Note: the PDK is modified. The flow below ran on ASAP7 with modified .lib files, in which the cells' delays, pin capacitances and power were randomly rescaled. The results are therefore not those of the original ASAP7. The other PDK files (.lef, .gds, wire RC) are unchanged.

File: src/rtl/apb_master_bridge_if.sv
// Bundle of the core-side request/response channels and the upstream APB
// signals seen by apb_master_bridge.
interface apb_master_bridge_if #(
  parameter int DWID = 8,
  parameter int AWID = 32
);
  logic            req_valid;
  logic            req_ready;
  logic            req_write;
  logic [AWID-1:0] req_addr;
  logic [DWID-1:0] req_wdata;

  logic            rsp_valid;
  logic            rsp_ready;
  logic [DWID-1:0] rsp_rdata;
  logic            rsp_err;
  logic            rsp_timeout;

  logic            m_psel;
  logic            m_penable;
  logic            m_pwrite;
  logic [AWID-1:0] m_paddr;
  logic [DWID-1:0] m_pwdata;
  logic            m_pready;
  logic            m_pslverr;
  logic [DWID-1:0] m_prdata;

  // Bridge view: accepts requests, produces responses, masters the APB bus.
  modport master (
    input  req_valid, req_write, req_addr, req_wdata,
    output req_ready,
    output rsp_valid, rsp_rdata, rsp_err, rsp_timeout,
    input  rsp_ready,
    output m_psel, m_penable, m_pwrite, m_paddr, m_pwdata,
    input  m_pready, m_pslverr, m_prdata
  );

  // Environment view: the core-side requester plus the APB peripheral side.
  modport slave (
    output req_valid, req_write, req_addr, req_wdata,
    input  req_ready,
    input  rsp_valid, rsp_rdata, rsp_err, rsp_timeout,
    output rsp_ready,
    input  m_psel, m_penable, m_pwrite, m_paddr, m_pwdata,
    output m_pready, m_pslverr, m_prdata
  );
endinterface

File: src/rtl/apb_master_bridge.sv
// Single-outstanding valid/ready to APB master bridge with a PREADY timeout
// that aborts a hung ACCESS phase and reports it as an error response.
module apb_master_bridge #(
  parameter int DWID    = 8,
  parameter int AWID    = 32,
  parameter int TIMEOUT = 256,
  parameter int CWID    = 16
) (
  input  logic                clk,
  input  logic                rstn,
  apb_master_bridge_if.master bus
);

  typedef enum logic [1:0] {IDLE, SETUP, ACCESS, RESP} state_t;

  localparam logic [CWID-1:0] TO_LAST = CWID'((TIMEOUT == 0) ? 0 : TIMEOUT - 1);

  function automatic logic [CWID-1:0] sat_inc(input logic [CWID-1:0] c);
    return (&c) ? c : c + 1'b1;
  endfunction

  state_t          state, state_nxt;
  logic [CWID-1:0] cnt, cnt_nxt;
  logic            psel, psel_nxt;
  logic            penable, penable_nxt;
  logic            pwrite, pwrite_nxt;
  logic [AWID-1:0] paddr, paddr_nxt;
  logic [DWID-1:0] pwdata, pwdata_nxt;
  logic            rvalid, rvalid_nxt;
  logic [DWID-1:0] rdata, rdata_nxt;
  logic            rerr, rerr_nxt;
  logic            rto, rto_nxt;

  always_comb begin
    state_nxt   = state;
    cnt_nxt     = cnt;
    psel_nxt    = psel;
    penable_nxt = penable;
    pwrite_nxt  = pwrite;
    paddr_nxt   = paddr;
    pwdata_nxt  = pwdata;
    rvalid_nxt  = rvalid;
    rdata_nxt   = rdata;
    rerr_nxt    = rerr;
    rto_nxt     = rto;
    case (state)
      IDLE: begin
        if (bus.req_valid) begin
          paddr_nxt  = bus.req_addr;
          pwdata_nxt = bus.req_wdata;
          pwrite_nxt = bus.req_write;
          psel_nxt   = 1'b1;
          state_nxt  = SETUP;
        end
      end
      SETUP: begin
        penable_nxt = 1'b1;
        cnt_nxt     = '0;
        state_nxt   = ACCESS;
      end
      ACCESS: begin
        // A peripheral completing on the final allowed cycle still wins.
        if (bus.m_pready) begin
          rdata_nxt   = pwrite ? '0 : bus.m_prdata;
          rerr_nxt    = bus.m_pslverr;
          rto_nxt     = 1'b0;
          psel_nxt    = 1'b0;
          penable_nxt = 1'b0;
          rvalid_nxt  = 1'b1;
          state_nxt   = RESP;
        end else if (TIMEOUT != 0 && cnt == TO_LAST) begin
          rdata_nxt   = '0;
          rerr_nxt    = 1'b1;
          rto_nxt     = 1'b1;
          psel_nxt    = 1'b0;
          penable_nxt = 1'b0;
          rvalid_nxt  = 1'b1;
          state_nxt   = RESP;
        end else begin
          cnt_nxt = sat_inc(cnt);
        end
      end
      RESP: begin
        if (bus.rsp_ready) begin
          rvalid_nxt = 1'b0;
          state_nxt  = IDLE;
        end
      end
      default: state_nxt = IDLE;
    endcase
  end

  always_ff @(posedge clk or negedge rstn) begin
    if (!rstn) begin
      state   <= IDLE;
      cnt     <= '0;
      psel    <= 1'b0;
      penable <= 1'b0;
      pwrite  <= 1'b0;
      paddr   <= '0;
      pwdata  <= '0;
      rvalid  <= 1'b0;
      rdata   <= '0;
      rerr    <= 1'b0;
      rto     <= 1'b0;
    end else begin
      state   <= state_nxt;
      cnt     <= cnt_nxt;
      psel    <= psel_nxt;
      penable <= penable_nxt;
      pwrite  <= pwrite_nxt;
      paddr   <= paddr_nxt;
      pwdata  <= pwdata_nxt;
      rvalid  <= rvalid_nxt;
      rdata   <= rdata_nxt;
      rerr    <= rerr_nxt;
      rto     <= rto_nxt;
    end
  end

  assign bus.req_ready   = (state == IDLE);
  assign bus.m_psel      = psel;
  assign bus.m_penable   = penable;
  assign bus.m_pwrite    = pwrite;
  assign bus.m_paddr     = paddr;
  assign bus.m_pwdata    = pwdata;
  assign bus.rsp_valid   = rvalid;
  assign bus.rsp_rdata   = rdata;
  assign bus.rsp_err     = rerr;
  assign bus.rsp_timeout = rto;

endmodule

File: src/flat_wrapper.sv
// flat-port wrapper written by rule: the top's interface ports become plain ports
module apb_master_bridge_flat 
#(
  parameter int DWID    = 8,
  parameter int AWID    = 32,
  parameter int TIMEOUT = 256,
  parameter int CWID    = 16
)
  (clk, rstn, bus_req_valid, bus_req_write, bus_req_addr, bus_req_wdata, bus_req_ready, bus_rsp_valid, bus_rsp_rdata, bus_rsp_err, bus_rsp_timeout, bus_rsp_ready, bus_m_psel, bus_m_penable, bus_m_pwrite, bus_m_paddr, bus_m_pwdata, bus_m_pready, bus_m_pslverr, bus_m_prdata);
  apb_master_bridge_if #(.DWID(DWID), .AWID(AWID)) bus_i ();
  input  logic clk;
  input  logic rstn;
  input wire logic [$bits(bus_i.req_valid)-1:0] bus_req_valid;
  input wire logic [$bits(bus_i.req_write)-1:0] bus_req_write;
  input wire logic [$bits(bus_i.req_addr)-1:0] bus_req_addr;
  input wire logic [$bits(bus_i.req_wdata)-1:0] bus_req_wdata;
  output wire logic [$bits(bus_i.req_ready)-1:0] bus_req_ready;
  output wire logic [$bits(bus_i.rsp_valid)-1:0] bus_rsp_valid;
  output wire logic [$bits(bus_i.rsp_rdata)-1:0] bus_rsp_rdata;
  output wire logic [$bits(bus_i.rsp_err)-1:0] bus_rsp_err;
  output wire logic [$bits(bus_i.rsp_timeout)-1:0] bus_rsp_timeout;
  input wire logic [$bits(bus_i.rsp_ready)-1:0] bus_rsp_ready;
  output wire logic [$bits(bus_i.m_psel)-1:0] bus_m_psel;
  output wire logic [$bits(bus_i.m_penable)-1:0] bus_m_penable;
  output wire logic [$bits(bus_i.m_pwrite)-1:0] bus_m_pwrite;
  output wire logic [$bits(bus_i.m_paddr)-1:0] bus_m_paddr;
  output wire logic [$bits(bus_i.m_pwdata)-1:0] bus_m_pwdata;
  input wire logic [$bits(bus_i.m_pready)-1:0] bus_m_pready;
  input wire logic [$bits(bus_i.m_pslverr)-1:0] bus_m_pslverr;
  input wire logic [$bits(bus_i.m_prdata)-1:0] bus_m_prdata;
  assign bus_i.req_valid = bus_req_valid;
  assign bus_i.req_write = bus_req_write;
  assign bus_i.req_addr = bus_req_addr;
  assign bus_i.req_wdata = bus_req_wdata;
  assign bus_req_ready = bus_i.req_ready;
  assign bus_rsp_valid = bus_i.rsp_valid;
  assign bus_rsp_rdata = bus_i.rsp_rdata;
  assign bus_rsp_err = bus_i.rsp_err;
  assign bus_rsp_timeout = bus_i.rsp_timeout;
  assign bus_i.rsp_ready = bus_rsp_ready;
  assign bus_m_psel = bus_i.m_psel;
  assign bus_m_penable = bus_i.m_penable;
  assign bus_m_pwrite = bus_i.m_pwrite;
  assign bus_m_paddr = bus_i.m_paddr;
  assign bus_m_pwdata = bus_i.m_pwdata;
  assign bus_i.m_pready = bus_m_pready;
  assign bus_i.m_pslverr = bus_m_pslverr;
  assign bus_i.m_prdata = bus_m_prdata;
  apb_master_bridge #(.DWID(DWID), .AWID(AWID), .TIMEOUT(TIMEOUT), .CWID(CWID)) u_core (.clk(clk), .rstn(rstn), .bus(bus_i));
endmodule
File: config.mk
export PLATFORM = asap7
export DESIGN_NAME = apb_master_bridge_flat
export DESIGN_NICKNAME = d
export VERILOG_FILES = /design/src/rtl/apb_master_bridge_if.sv /design/src/rtl/apb_master_bridge.sv /design/src/flat_wrapper.sv
export SDC_FILE = /design/constraint.sdc
export NUM_CORES = 1
export LEC_CHECK = 0
export BC_NLDM_LIB_FILES = /design/modified/asap7sc7p5t_AO_RVT_FF_nldm_211120.lib /design/modified/asap7sc7p5t_INVBUF_RVT_FF_nldm_220122.lib /design/modified/asap7sc7p5t_OA_RVT_FF_nldm_211120.lib /design/modified/asap7sc7p5t_SIMPLE_RVT_FF_nldm_211120.lib /design/modified/asap7sc7p5t_SEQ_RVT_FF_nldm_220123.lib
export BUFFER_PORTS_ARGS = -buffer_cell BUFx3_ASAP7_75t_R
export CAP_MARGIN = 20
export CORE_MARGIN = 1
export CORE_UTILIZATION = 55
export CORNER = BC
export DETAILED_ROUTE_END_ITERATION = 8
export PLACE_DENSITY = 0.83
export SETUP_SLACK_MARGIN = 15.0
export SKIP_LAST_GASP = 1
export SLEW_MARGIN = 20
export SYNTH_ARGS = -nofsm -noshare
export SYNTH_HDL_FRONTEND = slang
export SYNTH_SLANG_ARGS = --single-unit
File: constraint.sdc
# times in ps, capacitances in fF
create_clock -name clk -period 471 [get_ports clk]
set_clock_uncertainty 15 [all_clocks]
set_input_delay 0 -clock clk [delete_from_list [all_inputs] [get_ports clk]]
set_output_delay 0 -clock clk [all_outputs]
set_load 3 [all_outputs]
File: asap7_excerpts/config.mk
# Excerpt of asap7/config.mk
# The design's config.mk overrides what is set with ?=.
export DONT_USE_CELLS          = *x1p*_ASAP7* *xp*_ASAP7*
export DONT_USE_CELLS          += SDF* ICG*
export IO_PLACER_H             ?= M4
export IO_PLACER_V             ?= M5
export MIN_ROUTING_LAYER       ?= M2
export MIN_CLK_ROUTING_LAYER   ?= M4
export MAX_ROUTING_LAYER       ?= M7
File: asap7_excerpts/tech.lef
# Excerpt of asap7/lef/asap7_tech_1x_201209.lef
LAYER M1
  TYPE ROUTING ;
  DIRECTION VERTICAL ;
  PITCH 0.036 ;
  WIDTH 0.018 ;
END M1
LAYER M2
  TYPE ROUTING ;
  DIRECTION HORIZONTAL ;
  WIDTH 0.018 ;
  PITCH 0.045 0.036 ;
END M2
LAYER M3
  TYPE ROUTING ;
  DIRECTION VERTICAL ;
  PITCH 0.036 ;
  WIDTH 0.018 ;
END M3
LAYER M4
  TYPE ROUTING ;
  DIRECTION HORIZONTAL ;
  PITCH 0.048 ;
  WIDTH 0.024 ;
END M4
LAYER M5
  TYPE ROUTING ;
  DIRECTION VERTICAL ;
  PITCH 0.048 ;
  WIDTH 0.024 ;
END M5
LAYER M6
  TYPE ROUTING ;
  DIRECTION HORIZONTAL ;
  PITCH 0.064 ;
  WIDTH 0.032 ;
END M6
LAYER M7
  TYPE ROUTING ;
  DIRECTION VERTICAL ;
  PITCH 0.064 ;
  WIDTH 0.032 ;
  TYPE ROUTING ;
  DIRECTION VERTICAL ;
END M7
# Excerpt of asap7/lef/asap7sc7p5t_28_R_1x_220121a.lef
SITE asap7sc7p5t
  CLASS CORE ;
  SIZE 0.054 BY 0.270 ;
END asap7sc7p5t
File: asap7_excerpts/setRC.tcl
# Excerpt of asap7/setRC.tcl
# kohm/um and fF/um, for estimates until the routed wires are extracted.
set_layer_rc -layer M2 -resistance 4.62311E-02 -capacitance 1.84542E-01
set_layer_rc -layer M3 -resistance 3.63251E-02 -capacitance 1.53955E-01
set_layer_rc -layer M4 -resistance 2.03083E-02 -capacitance 1.89434E-01
set_layer_rc -layer M5 -resistance 1.93005E-02 -capacitance 1.71593E-01
set_layer_rc -layer M6 -resistance 1.18619E-02 -capacitance 1.76146E-01
set_layer_rc -layer M7 -resistance 1.25311E-02 -capacitance 1.47030E-01
set_wire_rc -signal -resistance 3.23151E-02 -capacitance 1.73323E-01
set_wire_rc -clock -resistance 5.13971E-02 -capacitance 1.44549E-01
File: asap7_excerpts/modified/cells.lib
/* Modified .lib (not the original ASAP7 values) */
/* An excerpt, not the whole library; the values are the modified ones that the flow read. Cells:
   for some kinds of gate, the type with the most instances after synthesis (run 1). Some cells of
   the worst setup path after layout (run 1) are included. Some of that path's arcs have their delay
   table, with only the index points near the path's slews and loads. Further tables are examples,
   with their first few index points only. All files have the units and conditions of the first.
   Other cells, attributes and tables are omitted. */
/* /design/modified/asap7sc7p5t_AO_RVT_FF_nldm_211120.lib (modified) */
library (asap7sc7p5t_AO_RVT_FF_nldm_211120) {
  delay_model : table_lookup;
  capacitive_load_unit (1,ff);
  leakage_power_unit : "1pW";
  time_unit : "1ps";
  voltage_unit : "1V";
  nom_voltage : 0.77;
  lu_table_template (delay_template_7x7_x1) {
    variable_1 : input_net_transition;
    variable_2 : total_output_net_capacitance;
  }
  power_lut_template (power_template_7x7_x1) {
    variable_1 : input_transition_time;
    variable_2 : total_output_net_capacitance;
  }
  cell (AO21x1_ASAP7_75t_R) {
    area : 0.08748;
    leakage_power () {
      value : 165.671;
    }
    pin (Y) {
      direction : output;
      function : "(A1 * A2) + (B)";
      max_capacitance : 46.08;
      timing () {
        related_pin : "A2";
        timing_sense : positive_unate;
        timing_type : combinational;
        cell_fall (delay_template_7x7_x1) {
          index_1 ("80, 160");
          index_2 ("0.72, 1.44");
          values ( \
            "43.4713, 47.3422", \
            "56.05, 60.3085" \
          );
        }
      }
      internal_power () {
        related_pin : "B";
        when : "(!A1 * !A2)";
        rise_power (power_template_7x7_x1) {
          index_1 ("5, 10, 20");
          index_2 ("0.72, 1.44, 2.88");
          values ( \
            "0.10837, 0.113468, 0.117889", \
            "0.103166, 0.107361, 0.111938", \
            "0.10012, 0.103922, 0.108755" \
          );
        }
      }
    }
    pin (A1) {
      direction : input;
      capacitance : 0.589008;
    }
    pin (A2) {
      direction : input;
      capacitance : 0.602464;
    }
    pin (B) {
      direction : input;
      capacitance : 0.60274;
    }
  }
  cell (AO21x2_ASAP7_75t_R) {
    area : 0.10206;
    pin (Y) {
      direction : output;
      function : "(A1 * A2) + (B)";
      max_capacitance : 92.16;
      timing () {
        related_pin : "A2";
        timing_sense : positive_unate;
        timing_type : combinational;
        cell_rise (delay_template_7x7_x1) {
          index_1 ("20, 40");
          index_2 ("2.88, 5.76");
          values ( \
            "35.5849, 42.7335", \
            "41.8233, 49.1254" \
          );
        }
      }
    }
    pin (A1) {
      direction : input;
      capacitance : 0.588653;
    }
    pin (A2) {
      direction : input;
      capacitance : 0.60378;
    }
    pin (B) {
      direction : input;
      capacitance : 0.60402;
    }
  }
}
/* /design/modified/asap7sc7p5t_INVBUF_RVT_FF_nldm_220122.lib (modified) */
library (asap7sc7p5t_INVBUF_RVT_FF_nldm_211120) {
  lu_table_template (delay_template_7x7_x1) {
    variable_1 : input_net_transition;
    variable_2 : total_output_net_capacitance;
  }
  cell (BUFx2_ASAP7_75t_R) {
    area : 0.0729;
    leakage_power () {
      value : 187.874;
    }
    pin (Y) {
      direction : output;
      function : "A";
      max_capacitance : 92.16;
      timing () {
        related_pin : "A";
        timing_sense : positive_unate;
        timing_type : combinational;
        cell_fall (delay_template_7x7_x1) {
          index_1 ("10, 20");
          index_2 ("1.44, 2.88, 5.76");
          values ( \
            "28.262, 32.4208, 39.5388", \
            "34.1382, 38.3133, 45.4364" \
          );
        }
      }
    }
    pin (A) {
      direction : input;
      capacitance : 0.588583;
    }
  }
  cell (INVx1_ASAP7_75t_R) {
    area : 0.04374;
    leakage_power () {
      value : 64.9062;
    }
    pin (Y) {
      direction : output;
      function : "!A";
      max_capacitance : 46.08;
      timing () {
        related_pin : "A";
        timing_sense : negative_unate;
        timing_type : combinational;
        cell_rise (delay_template_7x7_x1) {
          index_1 ("5, 10");
          index_2 ("0.72, 1.44, 2.88");
          values ( \
            "8.85466, 12.2215, 18.8144", \
            "11.3745, 15.0885, 21.6517" \
          );
        }
      }
    }
    pin (A) {
      direction : input;
      capacitance : 0.642693;
    }
  }
}
/* /design/modified/asap7sc7p5t_OA_RVT_FF_nldm_211120.lib (modified) */
library (asap7sc7p5t_OA_RVT_FF_nldm_211120) {
  lu_table_template (delay_template_7x7_x1) {
    variable_1 : input_net_transition;
    variable_2 : total_output_net_capacitance;
  }
  cell (OA21x2_ASAP7_75t_R) {
    area : 0.10206;
    leakage_power () {
      value : 131.416;
    }
    pin (Y) {
      direction : output;
      function : "(A1 * B) + (A2 * B)";
      max_capacitance : 92.16;
      timing () {
        related_pin : "A1";
        timing_sense : positive_unate;
        timing_type : combinational;
        cell_rise (delay_template_7x7_x1) {
          index_1 ("5, 10, 20");
          index_2 ("1.44, 2.88, 5.76");
          values ( \
            "16.8847, 19.6166, 24.2962", \
            "18.4624, 21.195, 25.8709", \
            "21.4873, 24.1917, 28.8581" \
          );
        }
      }
    }
    pin (A1) {
      direction : input;
      capacitance : 0.636908;
    }
    pin (A2) {
      direction : input;
      capacitance : 0.667945;
    }
    pin (B) {
      direction : input;
      capacitance : 0.655411;
    }
  }
}
/* /design/modified/asap7sc7p5t_SIMPLE_RVT_FF_nldm_211120.lib (modified) */
library (asap7sc7p5t_SIMPLE_RVT_FF_nldm_250407) {
  lu_table_template (delay_template_7x7) {
    variable_1 : input_net_transition;
    variable_2 : total_output_net_capacitance;
  }
  power_lut_template (power_template_7x7) {
    variable_1 : input_transition_time;
    variable_2 : total_output_net_capacitance;
  }
  cell (AND4x1_ASAP7_75t_R) {
    area : 0.10206;
    cell_leakage_power : 134.476;
    leakage_power () {
      value : 134.476;
    }
    pin (Y) {
      direction : output;
      function : "(A * B * C * D)";
      max_capacitance : 46.08;
      timing () {
        related_pin : "A";
        timing_sense : positive_unate;
        timing_type : combinational;
        cell_rise (delay_template_7x7) {
          index_1 ("5, 10, 20");
          index_2 ("0.72, 1.44");
          values ( \
            "19.2246, 22.1388", \
            "20.3938, 23.3067", \
            "23.0109, 25.9105" \
          );
        }
      }
    }
    pin (A) {
      direction : input;
      capacitance : 0.539224;
    }
    pin (B) {
      direction : input;
      capacitance : 0.503364;
    }
    pin (C) {
      direction : input;
      capacitance : 0.501931;
    }
    pin (D) {
      direction : input;
      capacitance : 0.516646;
    }
  }
  cell (NAND2x1_ASAP7_75t_R) {
    area : 0.08748;
    cell_leakage_power : 161.38;
    leakage_power () {
      value : 161.38;
    }
    pin (Y) {
      direction : output;
      function : "(!A) + (!B)";
      max_capacitance : 46.08;
      timing () {
        related_pin : "B";
        timing_sense : negative_unate;
        timing_type : combinational;
        cell_fall (delay_template_7x7) {
          index_1 ("20, 40, 80");
          index_2 ("5.76, 11.52");
          values ( \
            "32.9592, 52.1567", \
            "41.8582, 62.3637", \
            "53.1934, 79.9046" \
          );
        }
      }
    }
    pin (A) {
      direction : input;
      capacitance : 1.00345;
    }
    pin (B) {
      direction : input;
      capacitance : 1.00491;
    }
  }
  cell (NOR2x1_ASAP7_75t_R) {
    area : 0.08748;
    cell_leakage_power : 51.8364;
    leakage_power () {
      value : 51.8364;
    }
    pin (Y) {
      direction : output;
      function : "(!A * !B)";
      max_capacitance : 46.08;
      internal_power () {
        related_pin : "B";
        rise_power (power_template_7x7) {
          index_1 ("5, 10, 20");
          index_2 ("0.72, 1.44");
          values ( \
            "0.885821, 0.906292", \
            "0.863061, 0.880037", \
            "0.859039, 0.867652" \
          );
        }
      }
    }
    pin (A) {
      direction : input;
      capacitance : 1.12212;
    }
    pin (B) {
      direction : input;
      capacitance : 1.13732;
    }
  }
  cell (NOR2x2_ASAP7_75t_R) {
    area : 0.1458;
    pin (Y) {
      direction : output;
      function : "(!A * !B)";
      max_capacitance : 92.16;
      timing () {
        related_pin : "A";
        timing_sense : negative_unate;
        timing_type : combinational;
        cell_rise (delay_template_7x7) {
          index_1 ("20, 40");
          index_2 ("1.44, 2.88, 5.76");
          values ( \
            "11.2125, 14.005, 18.9235", \
            "13.6493, 17.0821, 22.9687" \
          );
        }
      }
    }
    pin (A) {
      direction : input;
      capacitance : 2.17156;
    }
    pin (B) {
      direction : input;
      capacitance : 2.29338;
    }
  }
  cell (OR3x1_ASAP7_75t_R) {
    area : 0.08748;
    cell_leakage_power : 123.043;
    leakage_power () {
      value : 123.043;
    }
    pin (Y) {
      direction : output;
      function : "(A) + (B) + (C)";
      max_capacitance : 46.08;
    }
    pin (A) {
      direction : input;
      capacitance : 0.751749;
    }
    pin (B) {
      direction : input;
      capacitance : 0.705165;
    }
    pin (C) {
      direction : input;
      capacitance : 0.743208;
    }
  }
  cell (OR5x2_ASAP7_75t_R) {
    area : 0.13122;
    pin (Y) {
      direction : output;
      function : "(A) + (B) + (C) + (D) + (E)";
      max_capacitance : 92.16;
      timing () {
        related_pin : "D";
        timing_sense : positive_unate;
        timing_type : combinational;
        cell_fall (delay_template_7x7) {
          index_1 ("40, 80, 160");
          index_2 ("2.88, 5.76, 11.52");
          values ( \
            "63.9459, 71.6731, 84.1562", \
            "70.0052, 77.9136, 90.5441", \
            "79.8202, 87.9279, 100.878" \
          );
        }
      }
    }
    pin (A) {
      direction : input;
      capacitance : 0.652352;
    }
    pin (B) {
      direction : input;
      capacitance : 0.600924;
    }
    pin (C) {
      direction : input;
      capacitance : 0.598637;
    }
    pin (D) {
      direction : input;
      capacitance : 0.598494;
    }
    pin (E) {
      direction : input;
      capacitance : 0.646763;
    }
  }
  cell (TIEHIx1_ASAP7_75t_R) {
    area : 0.04374;
    cell_leakage_power : 1.06376;
    leakage_power () {
      value : 1.06376;
    }
    pin (H) {
      direction : output;
      function : "1";
    }
  }
  cell (XNOR2x2_ASAP7_75t_R) {
    area : 0.16038;
    cell_leakage_power : 330.341;
    leakage_power () {
      value : 330.341;
    }
    pin (Y) {
      direction : output;
      function : "(A * B) + (!A * !B)";
      max_capacitance : 92.16;
      timing () {
        related_pin : "A";
        timing_sense : non_unate;
        timing_type : combinational;
        cell_rise (delay_template_7x7) {
          index_1 ("5, 10");
          index_2 ("1.44, 2.88, 5.76");
          values ( \
            "27.9927, 31.0536, 36.5492", \
            "29.5524, 32.6207, 38.1108" \
          );
        }
      }
    }
    pin (A) {
      direction : input;
      capacitance : 1.20129;
    }
    pin (B) {
      direction : input;
      capacitance : 1.12592;
    }
  }
}
/* /design/modified/asap7sc7p5t_SEQ_RVT_FF_nldm_220123.lib (modified) */
library (asap7sc7p5t_SEQ_RVT_FF_nldm_220123) {
  lu_table_template (delay_template_7x7) {
    variable_1 : input_net_transition;
    variable_2 : total_output_net_capacitance;
  }
  power_lut_template (passive_power_template_7x1) {
    variable_1 : input_transition_time;
  }
  cell (DFFASRHQNx1_ASAP7_75t_R) {
    area : 0.37908;
    leakage_power () {
      value : 303.167;
    }
    pin (QN) {
      direction : output;
      function : "IQN";
      max_capacitance : 46.08;
      timing () {
        related_pin : "CLK";
        timing_sense : non_unate;
        timing_type : rising_edge;
        cell_fall (delay_template_7x7) {
          index_1 ("40, 80");
          index_2 ("5.76, 11.52");
          values ( \
            "69.4167, 86.0466", \
            "75.3096, 91.9573" \
          );
        }
      }
    }
    pin (CLK) {
      direction : input;
      capacitance : 0.417616;
      internal_power () {
        when : "(!D * !RESETN * !SETN * !QN)";
        rise_power (passive_power_template_7x1) {
          index_1 ("5, 10, 20");
          values ( \
            "0.5352, 0.527456, 0.519955" \
          );
        }
      }
    }
    pin (D) {
      direction : input;
      capacitance : 0.517446;
    }
    pin (RESETN) {
      direction : input;
      capacitance : 0.666414;
    }
    pin (SETN) {
      direction : input;
      capacitance : 0.966502;
    }
    ff (IQN,IQNN) {
      clear : "!SETN";
      clocked_on : "CLK";
      next_state : "!D";
      preset : "!RESETN";
    }
  }
}
The following results are with the modified .lib, not the original.
# == Word level (Yosys, flattened, before mapping) ==
# Cells that the tools add are included.
# word_totals
memories,0
mem_bits_rw,0
mem_bits_ro,0
latchBits,0
out_inout_bits,55
word_cells,58
in_bits,55
reg_bits,72
# op_classes
eq_ne,10
mux,23
div_mod_pow,0
shift,0
add_sub_neg,1
magnitude_cmp,0
n_bitwise,0
n_reduce_logical,13
n_mul,0
# ops
operator,count
2-to-1 mux 16 bit,3
case mux 16 bit (2 select lines),1
2-to-1 mux 8 bit,3
"adder 16 x 1 -> 16 bit, second input constant",1
"== test 16 x 8 -> 1 bit, second input constant",1
AND reduction 16 bit,1
"!= test 2 bit, second input constant",5
AND reduction 3 bit,3
2-to-1 mux 1 bit,8
2-to-1 mux 2 bit,4
case mux 2 bit (4 select lines),1
nonzero test 2 bit,4
case mux 1 bit (2 select lines),3
AND reduction 2 bit,3
"== test 2 bit, second input constant",2
AND reduction 4 bit,1
"!= test 3 x 2 -> 1 bit, second input constant",1
"== test 2 x 1 -> 1 bit, second input constant",1
logical NOT 2 bit,1

# == Depth between registers and ports, before layout ==
# Gate-level depths: netlist (run 1).
# logic_depth
word_depth,5
mapped_depth,8
depth_no_buf,5

# == Worst setup path before layout (run 1) ==
# OpenSTA, ideal clock, no wires.
# synth_timing
kind,flip-flop to flip-flop
start,reg u_core.cnt[3]
end,reg u_core.cnt[13]
path_slack_ps,159.2
synth_period_minus_slack_ps,311.8
setup_ps,16.1
arrival_ps,280.7
stages_incl_launch_ff,8
cell_sequence,DFFASRHQNx1 OR5x2 NOR2x2 AO21x1 BUFx6f OA21x2 BUFx6f AO22x2
# synth_via
elab_chain_len,5
word_cells_on_any_way,10
cone_classes,add/sub: 1; eq/ne: 3; mux: 4; reduce/logical: 2
# synth_lines
element,line,text
start: declaration,apb_master_bridge.sv:23,"logic [CWID-1:0] cnt, cnt_nxt;"
start signal: assignment,apb_master_bridge.sv:108,cnt <= cnt_nxt;
adder 16 x 1 -> 16 bit,apb_master_bridge.sv:19,return (&c) ? c : c + 1'b1;
2-to-1 mux 16 bit,apb_master_bridge.sv:19,
2-to-1 mux 16 bit,apb_master_bridge.sv:71,end else if (TIMEOUT != 0 && cnt == TO_LAST) begin
2-to-1 mux 16 bit,apb_master_bridge.sv:63,if (bus.m_pready) begin
case mux 16 bit (2 select lines),apb_master_bridge.sv:46,case (state)
# Several ways; a longest one is shown, not always the timed one. The select of a mux whose other input is x is not followed.
# A chain may end at the register's enable or synchronous reset.

# == Worst setup path after layout (run 1) ==
# layout_timing
start,reg u_core.cnt[3]
end,reg u_core.rdata[3] (netlist: u_core.bus.rsp_rdata[3])
# layout_via
elab_chain_len,3
# layout_lines
element,line,text
== test 16 x 8 -> 1 bit,apb_master_bridge.sv:71,
nonzero test 2 bit (no source line),n/a,
AND reduction 2 bit (no source line),n/a,
end signal: assignment,apb_master_bridge.sv:115,rdata <= rdata_nxt;
end: declaration,apb_master_bridge.sv:30,"logic [DWID-1:0] rdata, rdata_nxt;"
# Every way passes these cells.

# == Cells and area after synthesis (run 1), for the excerpt's cell types ==
# synth_cell_usage
cell,count,area_um2
DFFASRHQNx1,72,27.294
INVx1,70,3.062
AO21x1,53,4.636
NOR2x1,48,4.199
BUFx2,15,1.094
OA21x2,11,1.123
AND4x1,10,1.021
OR3x1,7,0.612
NAND2x1,6,0.525
AO21x2,2,0.204
XNOR2x2,1,0.160
NOR2x2,1,0.146
OR5x2,1,0.131
TIEHIx1,1,0.044
other types (19),62,7.873
all cells,360,52.124

# == Slew, load and delay along the final worst setup path (run 1) ==
# With extracted wires. A load is pins plus wire; the timer also models wire resistance, so a delay can differ from the table's value at that load.
# layout_launch
kind,flip-flop to flip-flop
launch_clock_arrival_ps,96.3
# layout_path_arcs
cell,arc,edge_in_out,wire_delay_in_ps,input_slew_ps,fanout,output_load_fF,arc_delay_ps
DFFASRHQNx1,CLK to QN,rise to fall,0.0,50.3,7,5.94,71.2
OR5x2,D to Y,fall to fall,0.6,45.5,5,6.24,72.8
NOR2x2,A to Y,fall to rise,1.9,38.6,5,4.22,19.5
AO21x2,A2 to Y,rise to rise,0.3,24.3,5,5.32,42.8
NAND2x1,B to Y,rise to fall,0.3,33.7,11,9.15,50.2
AO21x1,A2 to Y,fall to fall,1.5,85.9,1,0.77,44.6
BUFx2,A to Y,fall to fall,0.1,15.0,1,1.55,31.4
# layout_path_end
arrival_ps,433.7
t_required_ps,547.1
path_slack_ps,113.4

The following results are with the modified .lib, not the original.
==> flow_summary.ini, run 1 <==
[cts]
h-tree-depth = 3
cts_setup_buffers = 0
clkTransAtPathRegs_ps = 50
clock_latency_ps = 97
cts_tree = done
cts_buffers = 9
clock-sinks = 72
cts-root-buf = BUFx2
cts_buffer_depth = 2
cts_resized = 0

[setup_path]
crit_fanout = 11
worstSetupEndpoint = u_core.bus.rsp_rdata[3]
ff2ff_setup_slack_ps = 113
cp-start-kind = register
worstPathArrival_ps = 434
cp-startpoint = u_core.cnt[3]
r2r-start = u_core.cnt[3]
reg2reg_depth = 6
crit_type = register to register
worstReg2RegEnd = u_core.bus.rsp_rdata[3]
worstPathRequired_ps = 547
worstSetupEndpointType = register

[sta]
relSlewSlack = 0.6144
tightest_slew_ps = 123.4
hold_violations = 0
period_share = 0.7593
grt_setup_unrepaired = no
timing.hold.ws_ps = 2.042
slew_viol_final = 0
setup_tns_ps = 0
setup_viol = 0
fmax_mhz = 2796
period_needed_ps = 357.6

[yosys]
synth_cell_types = 33
synth-xor-area-share = 0.003077
syn-cell-area_um2 = 52.12
ys_ff_latch = 72
yosysSeqAreaShare = 0.5236
syn_inst = 360
synth.avg_cell_area_um2 = 0.1448
yosysWarnings = 1
synthAdderAreaFrac = 0
synth_comb_area_leader = compound AO/OA/AOI/OAI gates
synth-compound-area-share = 0.2081
yosys.area_share.simple = 0.1715

[grt]
grt_pass1_wl_mm = 2.241
grt_pass1_vias = 4416
grt_max_degree = 73
grt_overflow_total = 0
grt.total_usage = 0.1282

[cells_and_area]
regArea_um2 = 27.29
fin_util = 0.9144
fin_cells = 825
fin_area_um2 = 83.53
drive_above_1_share = 0.5126
antenna_cells = 0
n_fill_cell = 217
multi_input_area_um2 = 19.96
area_growth_pct = 60.25
nets = 806

[die]
start_util = 0.5706
core_um2 = 91.34
io_pins = 110
dieArea_um2 = 137.7
fp.dieH_um = 11.73
die_width_um = 11.73
fp-row-count = 35

[placed_design]
gp_congestion = 0.5474
dpl_cell_area_um2 = 66.02
detailed_place_hpwl_um = 794
port_buffers = 109
placed_cells = 593

[route]
vias_per_cell = 6.958
wl_m2_um = 516
drc = 0
wl_m3_mm = 1.062
drt_first_pass_iters = 4
wl_per_cell_um = 2.531
ant_nets = 0
wl_mm = 2.088
dr.first_iter.drc_count = 177
vias = 5740
m4WireLength_um = 390

[power]
power_density_nw_per_um2 = 19250
vdd_drop_max_v = 0.006907
p_leak_nw = 77.83

[worst_hold_path]
worstHoldPathType = input port to register
min_from = bus_req_addr[9]
whs_path_depth = 5

[job]
cap_violations = 0

[outcome]
outcome = finished, final reports clean
==> registers in the layout (all words and copies together), names as in the netlist <==
signal / flops
u_core.bus.m_paddr: 32
u_core.cnt: 16
u_core.bus.m_pwdata: 8
u_core.bus.rsp_rdata: 8
u_core.state: 2
u_core.bus.m_penable: 1
u_core.bus.m_psel: 1
u_core.bus.m_pwrite: 1
u_core.bus.rsp_err: 1
u_core.bus.rsp_timeout: 1
u_core.bus.rsp_valid: 1
==> synth_stat cells <==
master	count	share of area
NAND2x1	6	0.010
OR4x1	4	0.0078
AOI211x1	1	0.0034
AO21x1	53	0.089
XNOR2x2	1	0.0031
AO22x2	2	0.0056
AND5x1	3	0.0067
AO21x2	2	0.0039
AND3x1	8	0.013
AO31x2	4	0.018
OR3x2	2	0.0039
OR5x2	1	0.0025
OA211x2	6	0.013
AOI21x1	3	0.0067
AO32x1	4	0.0090
OR3x1	7	0.012
BUFx3	2	0.0034
INVx1	70	0.059
DFFASRHQNx1	72	0.52
AO221x1	2	0.0056
TIEHIx1	1	0.00084
OA21x2	11	0.022
BUFx2	15	0.021
NOR2x2	1	0.0028
AND2x2	5	0.0084
OR5x1	1	0.0022
BUFx6f	3	0.0084
OA31x2	5	0.021
NOR2x1	48	0.081
INVx3	1	0.0014
AND4x1	10	0.020
OR2x2	1	0.0017
OAI21x1	5	0.011
==> layout by cell type (no fill, tap or decap), types with 2 or more instances in the layout <==
cell type / netlist / final
OAI21x1: 5 / 5
AND3x1: 8 / 7
NOR2x1: 48 / 48
OR3x1: 7 / 7
BUFx2: 15 / 224
AO221x1: 2 / 2
BUFx3: 2 / 109
AO21x2: 2 / 2
OA211x2: 6 / 6
AO21x1: 53 / 53
AND2x2: 5 / 5
OR3x2: 2 / 2
AND4x1: 10 / 10
NAND2x1: 6 / 6
OA21x2: 11 / 11
AO22x2: 2 / 2
AO31x2: 4 / 4
DFFASRHQNx1: 72 / 72
TIEHIx1: 1 / 72
INVx1: 70 / 70
INVx3: 1 / 4
OA31x2: 5 / 5
OR4x1: 4 / 4
AND5x1: 3 / 3
AO32x1: 4 / 4
BUFx16f: 0 / 4
AOI21x1: 3 / 3
==> worst max-delay path, stage by stage (launching register included) <==
cell,delay (ps)
DFFASRHQNx1,71
OR5x2,73
NOR2x2,19
AO21x2,43
NAND2x1,50
AO21x1,45
BUFx2,31
==> metal layers <==
layer  track usage  share of wire  up-vias
M7               0              0        -
M2          0.2662           0.25     2861
M4         0.03851           0.19      132
M3          0.2868           0.51      859
M6               0              0        0
M1               -              -     1888
M5         0.03104          0.057        0
==> logic make-up after synthesis <==
logic type	after synthesis
simple gates	97
buf+inv	91
other cells	1
compound gates	98
xor+xnor	1
flops	72
==> power by group <==
part	internal, mW	switching (mW)	total, mW	leakage, nW
logic	0.466	0.358	0.824	63.3
registers	0.551	0.0980	0.649	12.8
clock network	0.0524	0.0830	0.135	1.66
total	1.07	0.539	1.61	77.8
==> worst min-delay path by stage <==
| stage | to |
|---|---|
| floorplan | u_core.bus.m_paddr[0] |
| global placement | u_core.state[1] |
| detailed placement | u_core.state[1] |
| CTS | u_core.bus.rsp_rdata[5] |
| global route | u_core.bus.m_paddr[9] |
| finish | u_core.bus.m_paddr[9] |
==> through the flow <==
step | total power, mW | setup WS (ps)
after floorplan | 1.053 | 159.2
after global placement | 1.238 | 161.3
after detailed placement | 1.252 | 157.6
after CTS | 1.483 | 144.6
after global routing | 1.630 | 109.2
final | 1.608 | 113.4
==> layout make-up <==
cell class	count	share of cell area
flip-flops and latches	72	0.3268
multi-input cells	196	0.2390
well taps	70	0.02444
repair buffers	329	0.3203
tie cells	72	0.03770
clock buffers	10	0.009949
clock inverters	5	0.004364
inverters	71	0.03753
==> repair_timing <==
action | 4_1_cts | 5_1_grt
endpoints found under the setup margin | 0 | 0
hold buffers | 123 | 92
endpoints found under the hold margin | 130 | 98
Power figures use the tool's default switching activity.
==> inputs of run 2 (changes only) <==
--- a/config.mk
+++ b/config.mk
@@ -5,14 +5,15 @@
 export SDC_FILE = /design/constraint.sdc
 export NUM_CORES = 1
 export LEC_CHECK = 0
+export ABC_AREA = 1
 export BC_NLDM_LIB_FILES = /design/modified/asap7sc7p5t_AO_RVT_FF_nldm_211120.lib /design/modified/asap7sc7p5t_INVBUF_RVT_FF_nldm_220122.lib /design/modified/asap7sc7p5t_OA_RVT_FF_nldm_211120.lib /design/modified/asap7sc7p5t_SIMPLE_RVT_FF_nldm_211120.lib /design/modified/asap7sc7p5t_SEQ_RVT_FF_nldm_220123.lib
 export BUFFER_PORTS_ARGS = -buffer_cell BUFx3_ASAP7_75t_R
 export CAP_MARGIN = 20
 export CORE_MARGIN = 1
-export CORE_UTILIZATION = 55
+export CORE_UTILIZATION = 49
 export CORNER = BC
 export DETAILED_ROUTE_END_ITERATION = 8
-export PLACE_DENSITY = 0.83
+export PLACE_DENSITY = 0.78
 export SETUP_SLACK_MARGIN = 15.0
 export SKIP_LAST_GASP = 1
 export SLEW_MARGIN = 20
==> constraint.sdc (replaced) <==
# times in ps, capacitances in fF
create_clock -name clk -period 300 [get_ports clk]
set_clock_uncertainty 15 [all_clocks]
set_input_delay 0 -clock clk [delete_from_list [all_inputs] [get_ports clk]]
set_output_delay 0 -clock clk [all_outputs]
set_load 3 [all_outputs]
The following results are with the modified .lib, not the original.
==> flow_summary.ini, run 2 <==
[setup_path]
cp-start-kind = register
slowest_delay_ps = 56
reg2reg_depth = 5
crit_slowest_cell = DFFASRHQNx1
worstSetupEndpointType = register
path_buf_inv = 3
crit_type = register to register
cp.depth = 5
cp_cell_sequence = BUFx3 -> AND3x2 -> INVx1 -> NAND3x1 -> BUFx2
ff2ff_setup_slack_ps = 11
r2r-start = u_core.state[0]
worstPathRequired_ps = 367
worstReg2RegEnd = u_core.state[0]
crit_fanout = 15
worstPathArrival_ps = 355
critical_path.top_delay_family = buffers and inverters

[power]
power_density_nw_per_um2 = 27440
vdd_drop_max_v = 0.01388
p_comb_frac = 0.496
swShare = 0.3468
pwr-share-seq = 0.408
p_switching_mw = 0.8224
cellInternalPower_mw = 1.549
p_leak_nw = 79.35
clock_power_share = 0.096

[yosys]
syn-cell-area_um2 = 55.38
yosysSeqAreaShare = 0.4929
yosysWarnings = 1
synth_top_cells_by_count = INVx1 (83), DFFASRHQNx1 (72), NOR2x1 (65)
synth_cell_types = 24
yosysMostFrequentCell = INVx1
synth.avg_cell_area_um2 = 0.1384
ys_ff_latch = 72
ys.flop_type = DFFASRHQNx1
ys_async_sr_fraction = 1.000
yosysTopAreaCell = DFFASRHQNx1
synthDominantCellAreaShare = 0.4929
synth_area_leaders = DFFASRHQNx1 (49%), OAI21x1 (13%), NOR2x1 (10%), AO21x1 (6.8%), INVx1 (6.6%)
syn_inst = 400

[cells_and_area]
area_growth_pct = 56.06
regArea_um2 = 27.29
n_fill_cell = 425
multi_input_area_um2 = 22.13
final_cell_mix = BUFx2 (223), BUFx3 (114), INVx1 (82), DFFASRHQNx1 (72), TIEHIx1 (72)
final_common_cell = BUFx2
nets = 851
largest_reg_flops = 32
antenna_cells = 0
drive_above_1_share = 0.4644

[cts]
cts_buffers = 9
clkTransAtPathRegs_ps = 53
h-tree-depth = 3
cts_buffer_depth = 2
cts_setup_buffers = 0
clock_latency_ps = 94
cts-root-buf = BUFx2
cts_tree = done
clock-sinks = 72

[sta]
setup_tns_ps = 0
fin_ws_ps = 11.07
period_share = 0.9631
tightest_slew_ps = 147.7
period_needed_ps = 288.9
timing.hold.ws_ps = -0.3017
hold_violations = 3
grt_setup_unrepaired = no
fmax_mhz = 3461
relSlewSlack = 0.5384
slew_viol_final = 0
setup_viol = 0

[placed_design]
port_buffers = 109
place_ws_ps = 23.45
detailed_place_hpwl_um = 825.7
gp_congestion = 0.5277

[worst_hold_path]
worstHoldPathType = input port to asynchronous set/reset pin

[die]
core_um2 = 111.5
start_util = 0.4969
fp.dieH_um = 12.63
io_pins = 110
fp-row-count = 39
die_width_um = 12.63
dieArea_um2 = 159.5

[route]
drc = 0
ant_nets = 0
wl_mm = 1.713
vias_per_cell = 6.210
vias = 5459
dr.first_iter.drc_count = 77
drt_first_pass_iters = 4
wl_per_cell_um = 1.949

[grt]
grt_max_degree = 29
grt.total_usage = 0.1008
grt_pass1_wl_mm = 2.100
grt_overflow_total = 0
grt_pass1_vias = 4427

[outcome]
outcome = complete, but fails checks
violations = negative hold slack

[job]
cap_violations = 0
-- run 2: changes by cell type after synthesis, moves of 4 or more --
cell | before | now
OAI21x1 | 5 | 62
NOR2x1 | 48 | 65
INVx1 | 70 | 83
AO21x1 | 53 | 43
OA21x2 | 11 | 1
AND3x1 | 8 | 14
BUFx2 | 15 | 9
OA211x2 | 6 | 0
OR3x1 | 7 | 1
AND2x2 | 5 | 10
OA31x2 | 5 | 0
AND2x4 | 0 | 4
AO31x2 | 4 | 0
AO32x1 | 4 | 0
-- run 2: worst max-delay path by stage --
stage,from,to,slack [ps]
CTS,u_core.cnt[0],u_core.cnt[9],16
global placement,u_core.state[0],u_core.cnt[3],29
floorplan,u_core.cnt[0],u_core.cnt[10],32
finish,u_core.state[0],u_core.state[0],11
global route,u_core.state[0],u_core.state[0],4
detailed placement,u_core.cnt[0],u_core.bus.rsp_rdata[2],23
-- run 2: final cells by class --
| cell class | instances | area share |
|---|---|---|
| Tie cell | 72 | 0.03644 |
| Multi-Input combinational cell | 223 | 0.2561 |
| Clock buffer | 12 | 0.01249 |
| Inverter | 86 | 0.04454 |
| Tap cell | 78 | 0.02632 |
| Clock inverter | 4 | 0.003374 |
| Sequential cell | 72 | 0.3158 |
| Timing Repair Buffer | 332 | 0.3049 |
-- run 2: what timing repair did --
| action | in CTS | in global routing |
|---|---|---|
| hold endpoints to repair | 128 | 43 |
| cloned | 0 | 1 |
| hold buffers | 135 | 78 |
| gates resized for setup | 2 | 2 |
| endpoints found under the setup margin | 12 | 18 |
-- run 2: through the flow --
step	hold WS [ps]	power (mW)	cell area, um2	util	cells
3_3_place_gp	12.80	1.974	69.24	0.6213	649
5_1_grt	0.3475	2.429	86.42	0.7754	879
2_1_floorplan	-33.09	1.674	58.48	-	471
6_report	-0.3017	2.371	86.42	0.7754	879
3_5_place_dp	13.67	1.984	69.24	0.6213	649
4_1_cts	-41.79	2.279	80.48	0.7221	800
-- run 2: layer usage --
layer,wire length [um],GRT usage,vias up,part of all wire
M5,97,0.03568,0,0.057
M2,474,0.2114,2860,0.28
M3,935,0.2202,527,0.55
M4,207,0.02368,104,0.12
M1,-,-,1968,-
M7,0,0,-,0
M6,0,0,0,0
-- run 2: worst register-to-register path, stage delays in order, from the launching register on --
cell and delay [ps]:
DFFASRHQNx1 56, BUFx3 38, AND3x2 51, INVx1 44, NAND3x1 38, BUFx2 37
-- run 2: logic make-up (layout without fill, tap and decap cells) --
| group | Yosys count | after routing | share of synthesized area |
|---|---|---|---|
| buffers and inverters | 105 | 434 | 0.1090 |
| other | 1 | 72 | 0.0007899 |
| flip-flops | 72 | 72 | 0.4929 |
| AND/OR/NAND/NOR | 113 | 113 | 0.1906 |
| AO/OA/AOI/OAI | 109 | 110 | 0.2067 |
-- run 2: power by group through the flow --
| stage | Clock (mW) | Combinational (mW) | Sequential [mW] |
|---|---|---|---|
| after floorplan | 0 | 0.717 | 0.958 |
| after global placement | 0 | 1.00 | 0.970 |
| after detailed placement | 0 | 1.01 | 0.971 |
| after CTS | 0.224 | 1.10 | 0.956 |
| after global routing | 0.239 | 1.21 | 0.976 |
| final | 0.227 | 1.18 | 0.968 |
==> inputs of run 3 (changes only) <==
--- a/config.mk
+++ b/config.mk
@@ -9,12 +9,14 @@
 export BC_NLDM_LIB_FILES = /design/modified/asap7sc7p5t_AO_RVT_FF_nldm_211120.lib /design/modified/asap7sc7p5t_INVBUF_RVT_FF_nldm_220122.lib /design/modified/asap7sc7p5t_OA_RVT_FF_nldm_211120.lib /design/modified/asap7sc7p5t_SIMPLE_RVT_FF_nldm_211120.lib /design/modified/asap7sc7p5t_SEQ_RVT_FF_nldm_220123.lib
 export BUFFER_PORTS_ARGS = -buffer_cell BUFx3_ASAP7_75t_R
 export CAP_MARGIN = 20
+export CELL_PAD_IN_SITES_DETAIL_PLACEMENT = 1
+export CELL_PAD_IN_SITES_GLOBAL_PLACEMENT = 1
 export CORE_MARGIN = 1
-export CORE_UTILIZATION = 49
+export CORE_UTILIZATION = 38
 export CORNER = BC
 export DETAILED_ROUTE_END_ITERATION = 8
-export PLACE_DENSITY = 0.78
-export SETUP_SLACK_MARGIN = 15.0
+export PLACE_DENSITY = 0.77
+export SETUP_SLACK_MARGIN = 30.0
 export SKIP_LAST_GASP = 1
 export SLEW_MARGIN = 20
 export SYNTH_ARGS = -nofsm -noshare
The following results are with the modified .lib, not the original.
==> flow_summary.ini, run 3 (synthesis gave the netlist of run 2 again) <==
[cells_and_area]
drive_above_1_share = 0.4677
final_common_cell = BUFx2
multi_input_area_um2 = 22.12
antenna_cells = 0
final_cell_mix = BUFx2 (210), BUFx3 (115), INVx1 (82), DFFASRHQNx1 (72), TIEHIx1 (72)
fin_cells = 892
area_growth_pct = 58.00
n_fill_cell = 1154
fin_area_um2 = 87.49
largest_reg_flops = 32
regArea_um2 = 27.29
nets = 854
fin_util = 0.6116

[sta]
relSlewSlack = 0.5968
setup_tns_ps = 0
setup_viol = 0
period_needed_ps = 269.7
timing.hold.ws_ps = 6.461
slew_viol_final = 0
tightest_slew_ps = 129.0
grt_setup_unrepaired = no
period_share = 0.8991
fmax_mhz = 3707
hold_violations = 0

[setup_path]
crit_fanout = 7
worstPathRequired_ps = 366
ff2ff_setup_slack_ps = 30
crit_type = register to register
worstPathArrival_ps = 336
cp-start-kind = register
worstSetupEndpointType = register

[route]
wl_per_cell_um = 2.340
dr.first_iter.drc_count = 81
drc = 0
m4WireLength_um = 182
ant_nets = 0
vias_per_cell = 6.293
wl_mm = 2.087
drt_first_pass_iters = 3
wl_m3_mm = 1.165
vias = 5613
wl_m2_um = 642

[job]
cap_violations = 0

[power]
p_leak_nw = 80.41
power_density_nw_per_um2 = 28500
swShare = 0.3497
pwr-share-seq = 0.392
clock_power_share = 0.100
p_comb_frac = 0.508
vdd_drop_max_v = 0.007191
p_switching_mw = 0.8719
cellInternalPower_mw = 1.621

[cts]
clock-sinks = 72
cts-root-buf = BUFx4
cts_tree = done
clkTransAtPathRegs_ps = 33
clock_latency_ps = 95
h-tree-depth = 3
cts_buffer_depth = 2
cts_buffers = 9

[die]
fp.dieH_um = 14.07
start_util = 0.3871
core_um2 = 143.1
die_width_um = 14.07
dieArea_um2 = 198.0
fp-row-count = 44
io_pins = 110

[placed_design]
gp_congestion = 0.5470
dpl_cell_area_um2 = 69.36
detailed_place_hpwl_um = 922.7
port_buffers = 109
placed_cells = 657

[outcome]
outcome = finished, final reports clean

[grt]
grt_pass1_vias = 5008
grt.total_usage = 0.1069
grt_overflow_total = 0
grt_pass1_wl_mm = 2.620
grt_max_degree = 73

[worst_hold_path]
worstHoldPathType = input port to register
==> run 3: changes by cell type in the layout (fill, tap and decap cells not counted) <==
cell     before  now
BUFx3       114  115
BUFx6f        4   10
AND3x2        1    0
INVx3         4    5
OAI21x1      63   62
BUFx2       223  210
BUFx4         0    9
INVx2         3    4
BUFx12f       1    0
AND3x4        0    1
==> run 3: power groups by stage <==
| stage | registers, mW | clock network, mW | logic (mW) |
|---|---|---|---|
| 6_report | 0.977 | 0.250 | 1.27 |
| 5_1_grt | 0.982 | 0.261 | 1.30 |
| 4_1_cts | 0.958 | 0.245 | 1.15 |
| 3_5_place_dp | 0.977 | 0 | 1.02 |
| 3_3_place_gp | 0.974 | 0 | 1.01 |
| 2_1_floorplan | 0.958 | 0 | 0.717 |
==> run 3: stage by stage <==
step / power [mW] / setup WS, ps
after CTS: 2.356 / 25.74
after detailed placement: 1.996 / 6.880
after global placement: 1.983 / 14.46
after global routing: 2.547 / 25.97
final: 2.493 / 30.26
after floorplan: 1.674 / 31.51
==> run 3: final timing paths <==
kind	to	cells past startpoint	startpoint
setup / recovery	u_core.bus.rsp_err	6	u_core.state[0]
hold / removal	u_core.bus.rsp_rdata[6]	7	bus_m_prdata[6]
setup reg to reg	u_core.bus.rsp_err	6	u_core.state[0]
hold reg to reg	u_core.bus.rsp_rdata[6]	1	u_core.bus.rsp_rdata[6]
max in group asynchronous	u_core.bus.m_paddr[24]	5	rstn
min in group asynchronous	u_core.bus.m_pwdata[3]	5	rstn
==> run 3: timing repair <==
item                                    CTS  global route
setup buffers                             2             6
gates cloned                              1             0
hold endpoints to repair                128            51
endpoints found under the setup margin   27            30
hold buffers                            136            74
==> run 3: worst max-delay path: stages, from the launching register on <==
cell and delay, ps:
DFFASRHQNx1 65, INVx2 23, NOR2x1 27, BUFx6f 36
OAI21x1 28, INVx4 34, OA21x2 25
==> run 3: routing by layer <==
| metal | up-vias | GRT usage | part of all wire |
|---|---|---|---|
| M5 | 0 | 0.03738 | 0.046 |
| M2 | 3134 | 0.2014 | 0.31 |
| M7 | - | 0 | 0 |
| M4 | 84 | 0.02448 | 0.087 |
| M6 | 0 | 0 | 0 |
| M3 | 423 | 0.2517 | 0.56 |
| M1 | 1972 | - | - |
==> run 3: final cells by class <==
class,count,share of cell area
Timing Repair Buffer,335,0.3078
Tap cell,88,0.02933
Timing Repair inverter,1,0.0008332
Multi-Input combinational cell,222,0.2528
Clock buffer,11,0.01333
Inverter,86,0.04399
Sequential cell,72,0.3119
Clock inverter,5,0.003999
Tie cell,72,0.03599
